===== config.mk =====
export PLATFORM = asap7
export DESIGN_NAME = freq_synth_seq
export DESIGN_NICKNAME = d
export VERILOG_FILES = /design/src/rtl/freq_synth_seq.sv
export SDC_FILE = /design/constraint.sdc
export NUM_CORES = 1
export LEC_CHECK = 0
export BUFFER_PORTS_ARGS = -buffer_cell BUFx3_ASAP7_75t_R
export CAP_MARGIN = 20
export CORE_ASPECT_RATIO = 0.75
export CORE_UTILIZATION = 60
export CORNER = BC
export CTS_CLUSTER_DIAMETER = 5
export DETAILED_ROUTE_END_ITERATION = 8
export PLACE_DENSITY = 0.92
export SYNTH_ARGS = -nofsm -noshare
export SYNTH_HDL_FRONTEND = slang
export SYNTH_SLANG_ARGS = --single-unit

===== constraint.sdc =====
# times in ps, capacitances in fF
create_clock -name clk -period 750 [get_ports clk]
set_input_delay 75 -clock clk [delete_from_list [all_inputs] [get_ports clk]]
set_output_delay 75 -clock clk [all_outputs]
set_load 0.5 [all_outputs]

===== src/rtl/freq_synth_seq.sv =====
// -----------------------------------------------------------------------------
// freq_synth_seq
//
// Programmable square-wave generator with a 4-slot frequency sequencer.
// Four target frequencies (in Hz) live in a small register memory. While
// running, the sequencer dwells DWELL_CYCLES clocks on each slot in turn.
// A fractional toggle accumulator produces the waveform, so the average
// output frequency matches the stored value exactly, even when the period
// is not a whole number of clocks.
//
// Optional build macro:
//   FREQ_SYNTH_LOOP_EN - when defined, the sequencer wraps from slot 3 back
//                        to slot 0 and keeps running until stop. done never
//                        asserts. When undefined, one pass is made, ending
//                        with a done pulse and a return to idle.
//
// Ports:
//   clk       in   1       system clock, rising edge
//   reset_n   in   1       synchronous active-low reset
//   we        in   1       frequency memory write strobe
//   addr_w    in   2       memory write address
//   data_w    in   FREQ_W  frequency to store in Hz (saturates at CLK_FREQ/2)
//   addr_r    in   2       memory read address
//   data_r    out  FREQ_W  combinational read of mem[addr_r]
//   start     in   1       one-cycle pulse, begins a sequence from idle
//   stop      in   1       one-cycle pulse, aborts a sequence (wins over start)
//   waveform  out  1       generated square wave, registered
//   busy      out  1       high while the sequencer is running
//   slot      out  2       index of the active slot
//   done      out  1       one-cycle pulse when a single pass completes
// -----------------------------------------------------------------------------
module freq_synth_seq #(
  parameter int CLK_FREQ     = 100_000_000,
  parameter int FREQ_W       = $clog2(CLK_FREQ / 2),
  parameter int DWELL_CYCLES = 50_000_000
) (
  input  logic              clk,
  input  logic              reset_n,
  input  logic              we,
  input  logic [1:0]        addr_w,
  input  logic [FREQ_W-1:0] data_w,
  input  logic [1:0]        addr_r,
  output logic [FREQ_W-1:0] data_r,
  input  logic              start,
  input  logic              stop,
  output logic              waveform,
  output logic              busy,
  output logic [1:0]        slot,
  output logic              done
);

  localparam int ACC_W   = FREQ_W + 2;
  localparam int DWELL_W = $clog2(DWELL_CYCLES + 1);

  localparam logic [FREQ_W-1:0]  F_MAX      = FREQ_W'(CLK_FREQ / 2);
  localparam logic [ACC_W-1:0]   CLK_ACC    = ACC_W'(CLK_FREQ);
  localparam logic [DWELL_W-1:0] DWELL_LAST = DWELL_W'(DWELL_CYCLES - 1);

  typedef enum logic {
    IDLE = 1'b0,
    RUN  = 1'b1
  } state_t;

  state_t             state;
  logic [FREQ_W-1:0]  mem [4];
  logic [ACC_W-1:0]   acc;
  logic [ACC_W-1:0]   acc_sum;
  logic [DWELL_W-1:0] dwell;
  logic [FREQ_W-1:0]  cur_freq;

  // Frequency memory. Writes are accepted in any state; values above the
  // Nyquist limit are clamped so the accumulator never needs two toggles
  // in one cycle.
  always_ff @(posedge clk) begin
    if (!reset_n) begin
      for (int i = 0; i < 4; i++) begin
        mem[i] <= '0;
      end
    end else if (we) begin
      mem[addr_w] <= (data_w > F_MAX) ? F_MAX : data_w;
    end
  end

  assign data_r   = mem[addr_r];
  assign cur_freq = mem[slot];

  // Adding 2f per clock and wrapping at CLK_FREQ gives 2f toggles per
  // second on average, i.e. an output frequency of exactly f.
  assign acc_sum = acc + {1'b0, cur_freq, 1'b0};

  always_ff @(posedge clk) begin
    if (!reset_n) begin
      state    <= IDLE;
      acc      <= '0;
      waveform <= 1'b0;
      busy     <= 1'b0;
      slot     <= 2'd0;
      done     <= 1'b0;
      dwell    <= '0;
    end else begin
      done <= 1'b0;
      case (state)
        IDLE: begin
          acc      <= '0;
          waveform <= 1'b0;
          if (start && !stop) begin
            state <= RUN;
            slot  <= 2'd0;
            dwell <= '0;
            busy  <= 1'b1;
          end
        end

        RUN: begin
          if (stop) begin
            // slot keeps its last value so software can see where it stopped
            state    <= IDLE;
            busy     <= 1'b0;
            waveform <= 1'b0;
            acc      <= '0;
          end else if (dwell == DWELL_LAST) begin
            // Slot boundary: the toggle is skipped this cycle and the level
            // is held, so no runt pulse appears at a frequency change.
            dwell <= '0;
            acc   <= '0;
            if (slot != 2'd3) begin
              slot <= slot + 2'd1;
            end else begin
`ifdef FREQ_SYNTH_LOOP_EN
              slot <= 2'd0;
`else
              state    <= IDLE;
              busy     <= 1'b0;
              waveform <= 1'b0;
              done     <= 1'b1;
`endif
            end
          end else begin
            dwell <= dwell + DWELL_W'(1);
            if (cur_freq != '0) begin
              if (acc_sum >= CLK_ACC) begin
                acc      <= acc_sum - CLK_ACC;
                waveform <= ~waveform;
              end else begin
                acc <= acc_sum;
              end
            end
          end
        end

        default: state <= IDLE;
      endcase
    end
  end

endmodule


==> key figures <==
Logic synthesis
  • Most frequent cell after synthesis: DFFHQNx1
  • Most used DFF post-synth: DFFHQNx1
  • Ys async rst share: 0
  • Cell Area, Synth: 172 µm²
  • Post-synth cell types: 46
  • Synth top cells by count: DFFHQNx1 (165), INVx1 (153), NAND2x1 (116)
  • Area contributors post-synth: DFFHQNx1 (28%), NAND2x1 (5.9%), AO21x1 (5.3%)
  • Syn avg cell area: 0.122 µm²
  • Synthesized flop and latch total: 165
  • Leading area contributor after synthesis: DFFHQNx1
  • Synthesized net count: 1441
  • Register area share after synthesis: 0.280
  • Post-Syn Instances: 1405
  • Yosys top cell area share: 0.280
  • Yosys Warn Count: 1

Worst setup path
  • R2r setup slk: 110 ps
  • Crit-path leading delay family: simple AND/OR/NAND/NOR gates
  • CP most frequent cell: OR4x1
  • R2R depth: 17
  • Slowest CP cell: DFFHQNx2
  • Worst reg2reg endpoint: acc[10]
  • Arr. time, crit path: 700 ps
  • Worst Setup End Kind: register
  • Worst path required time: 810 ps
  • Worst path cell trace: INVx2 > AO211x2 > AND2x2 > FAx1 > NOR2x1 > AOI221x1 > OA33x2 > AO33x2 > OA21x2 > OR4x1 > OR4x1 > AO31x2 > AND5x1 > OR4x1 > NAND3x1 > XNOR2x2 > AO22x2
  • Worst Path Class, Setup: register to register
  • Crit path largest cell delay: 77 ps
  • CP Max Fanout: 26
  • Startpoint types: register
  • Buffers & Inverters on Critical Path: 1

Hold path
  • Class of the worst hold path: input pin to register
  • Hold path start: data_w[2]
  • Worst hold path cell count: 2
  • WHS Endpoint: mem[3][2]

STA
  • Final setup vio count: 0
  • Final Hold Fails: 0
  • Slew Limit Fails: 0
  • Post-Route Setup TNS: 0 ps
  • F_max: 1.56 GHz
  • Slew headroom: 0.322
  • Layout Skew: 7.96 ps
  • Worst Tran Pin Value: 217 ps
  • Tcrit/Tclk final: 0.853
  • Fin crit period: 640 ps
  • RSZ-0062 raised after global routing: false

Clock tree
  • Htree depth: 4
  • Clk Latency, worst-skew pair: 68 ps
  • CTS Buffer Depth: 2
  • CTS tree: done
  • Gates resized, CTS repair: 0
  • Clock sink total: 165
  • Postcts setup bufs: 0
  • Clock-pin slew on the worst setup and hold paths: 17 ps
  • Clk root buf: BUFx4
  • TritonCTS buffer count: 17
  • Cts hold-fix bufs: 0

Detailed routing
  • Via density: 8.97
  • Wire per inst: 2.58 µm
  • Final WL: 3940 µm
  • DRC marker count from the first detailed-route iteration: 458
  • Final ANT Viol Nets: 0
  • Residual DRC: 0
  • First-pass DRT Iterations: 7
  • Vias post-DR: 13693

Floorplanning
  • Core region area: 284 µm²
  • IO Count: 66
  • Row count: 54
  • Die Y: 16.7 µm
  • Die area: 359 µm²
  • Die Wd: 21.5 µm
  • Initial Util: 0.605

GRT
  • Number of global-route vias before repair: 12077
  • Largest net degree at the start of global routing: 71
  • First-pass GRT wire length: 6110 µm
  • Tot GR Track Use: 0.131
  • Grt ovf: 0

Place
  • Dpl hpwl: 2870 µm
  • Gpl congestion: 0.650
  • Port Buffers: 65
  • Dpl cells: 1495

Cells and area
  • Fill cell count: 1245
  • N_diodes: 0
  • Layout Cells excl Fill: 1526
  • Area of the multi-input gates: 110 µm²
  • Synthesis-to-finish area growth: 4.86%
  • Sequential Area: 48.1 µm²
  • Final nets: 1442
  • Fraction of layout cells with a size suffix above 1: 0.291
  • Core Util, Final: 0.634

Power and ir drop
  • PD cells: 4300 nW/µm²
  • Reg power frac: 0.452
  • P_int: 552 µW
  • Psw: 223 µW
  • Clock Power Share: 0.403
  • Pleak: 0.122 µW
  • Worst IR Drop VDD: 0.00167 V
  • Logic pwr share: 0.145
  • Switching share of power: 0.288
  • Overall power: 775 µW

Run status
  • Status: finished clean

Flow run
  • Max-Cap Viols: 0
==> stage by stage <==
| step | instance area (µm²) | hold WS, ps | setup slack (ps) |
|---|---|---|---|
| global route | 180 | 18.6 | 100 |
| detailed placement | 175 | 35.6 | 120 |
| CTS | 180 | 17.4 | 120 |
| floorplan | 172 | 34.4 | 248 |
| finish | 180 | 20.5 | 110 |
| global placement | 174 | 35.3 | 128 |
==> layout by cell type (no fill, tap or decap), types with 21 or more instances in the layout <==
master,Yosys,layout
AND2x2,63,63
AND3x1,50,50
AND4x1,23,23
AO21x1,105,105
AO32x1,59,59
AOI21x1,23,23
BUFx3,4,67
DFFHQNx1,165,164
INVx1,153,153
NAND2x1,116,116
NOR2x1,83,83
OA211x2,76,76
OA21x2,51,51
OAI21x1,29,29
OAI22x1,52,52
OR2x2,23,23
OR3x1,48,48
OR4x1,21,21
XNOR2x2,37,37
==> power groups by stage <==
stage	Clock [µW]	Sequential (µW)	Combinational, µW
CTS	311	351	111
global route	320	351	115
floorplan	0	360	89.4
detailed placement	0	362	110
global placement	0	361	108
finish	312	351	112
==> metal layers <==
metal | GRT usage | vias to the layer above | wire length, µm | part of all wire
M1 | - | 5072 | - | -
M2 | 0.320 | 7166 | 1340 | 0.34
M3 | 0.253 | 1342 | 1860 | 0.47
M4 | 0.0477 | 109 | 676 | 0.17
M5 | 0.0182 | 4 | 51 | 0.013
M6 | 0 | 0 | 0 | 0
M7 | 0 | - | 0 | 0
==> registers in the layout, indices dropped and copies added, names as in the netlist, named ones only <==
name and cells:
state 1, slot 2, dwell 26, busy 1, acc 27, done 1
waveform 1, mem 104
==> logic make-up (layout without fill, tap and decap cells) <==
| logic type | count (synthesis) | count (layout) | share of synthesized area |
|---|---|---|---|
| compound gates | 470 | 470 | 0.333 |
| xor+xnor | 47 | 47 | 0.0439 |
| fa+ha+maj | 13 | 13 | 0.0103 |
| buf+inv | 243 | 256 | 0.0807 |
| flops | 165 | 165 | 0.280 |
| simple gates | 467 | 467 | 0.253 |
==> how the worst max path moves through the flow <==
stage	from	end	slack, ps	cells past startpoint
after floorplan	register	acc[18]	248	21
after global placement	register	acc[10]	128	17
after detailed placement	register	acc[10]	120	17
after CTS	register	acc[10]	120	17
after global routing	register	acc[10]	100	17
final	register	acc[10]	110	17
==> cell type report <==
type,count,share of cell area
inverters,155,0.0378
multi-input cells,997,0.610
repair buffers,70,0.0369
clock inverters,12,0.00962
clock buffers,19,0.0215
well taps,108,0.0175
flip-flops and latches,165,0.267
Power figures use the tool's default switching activity.
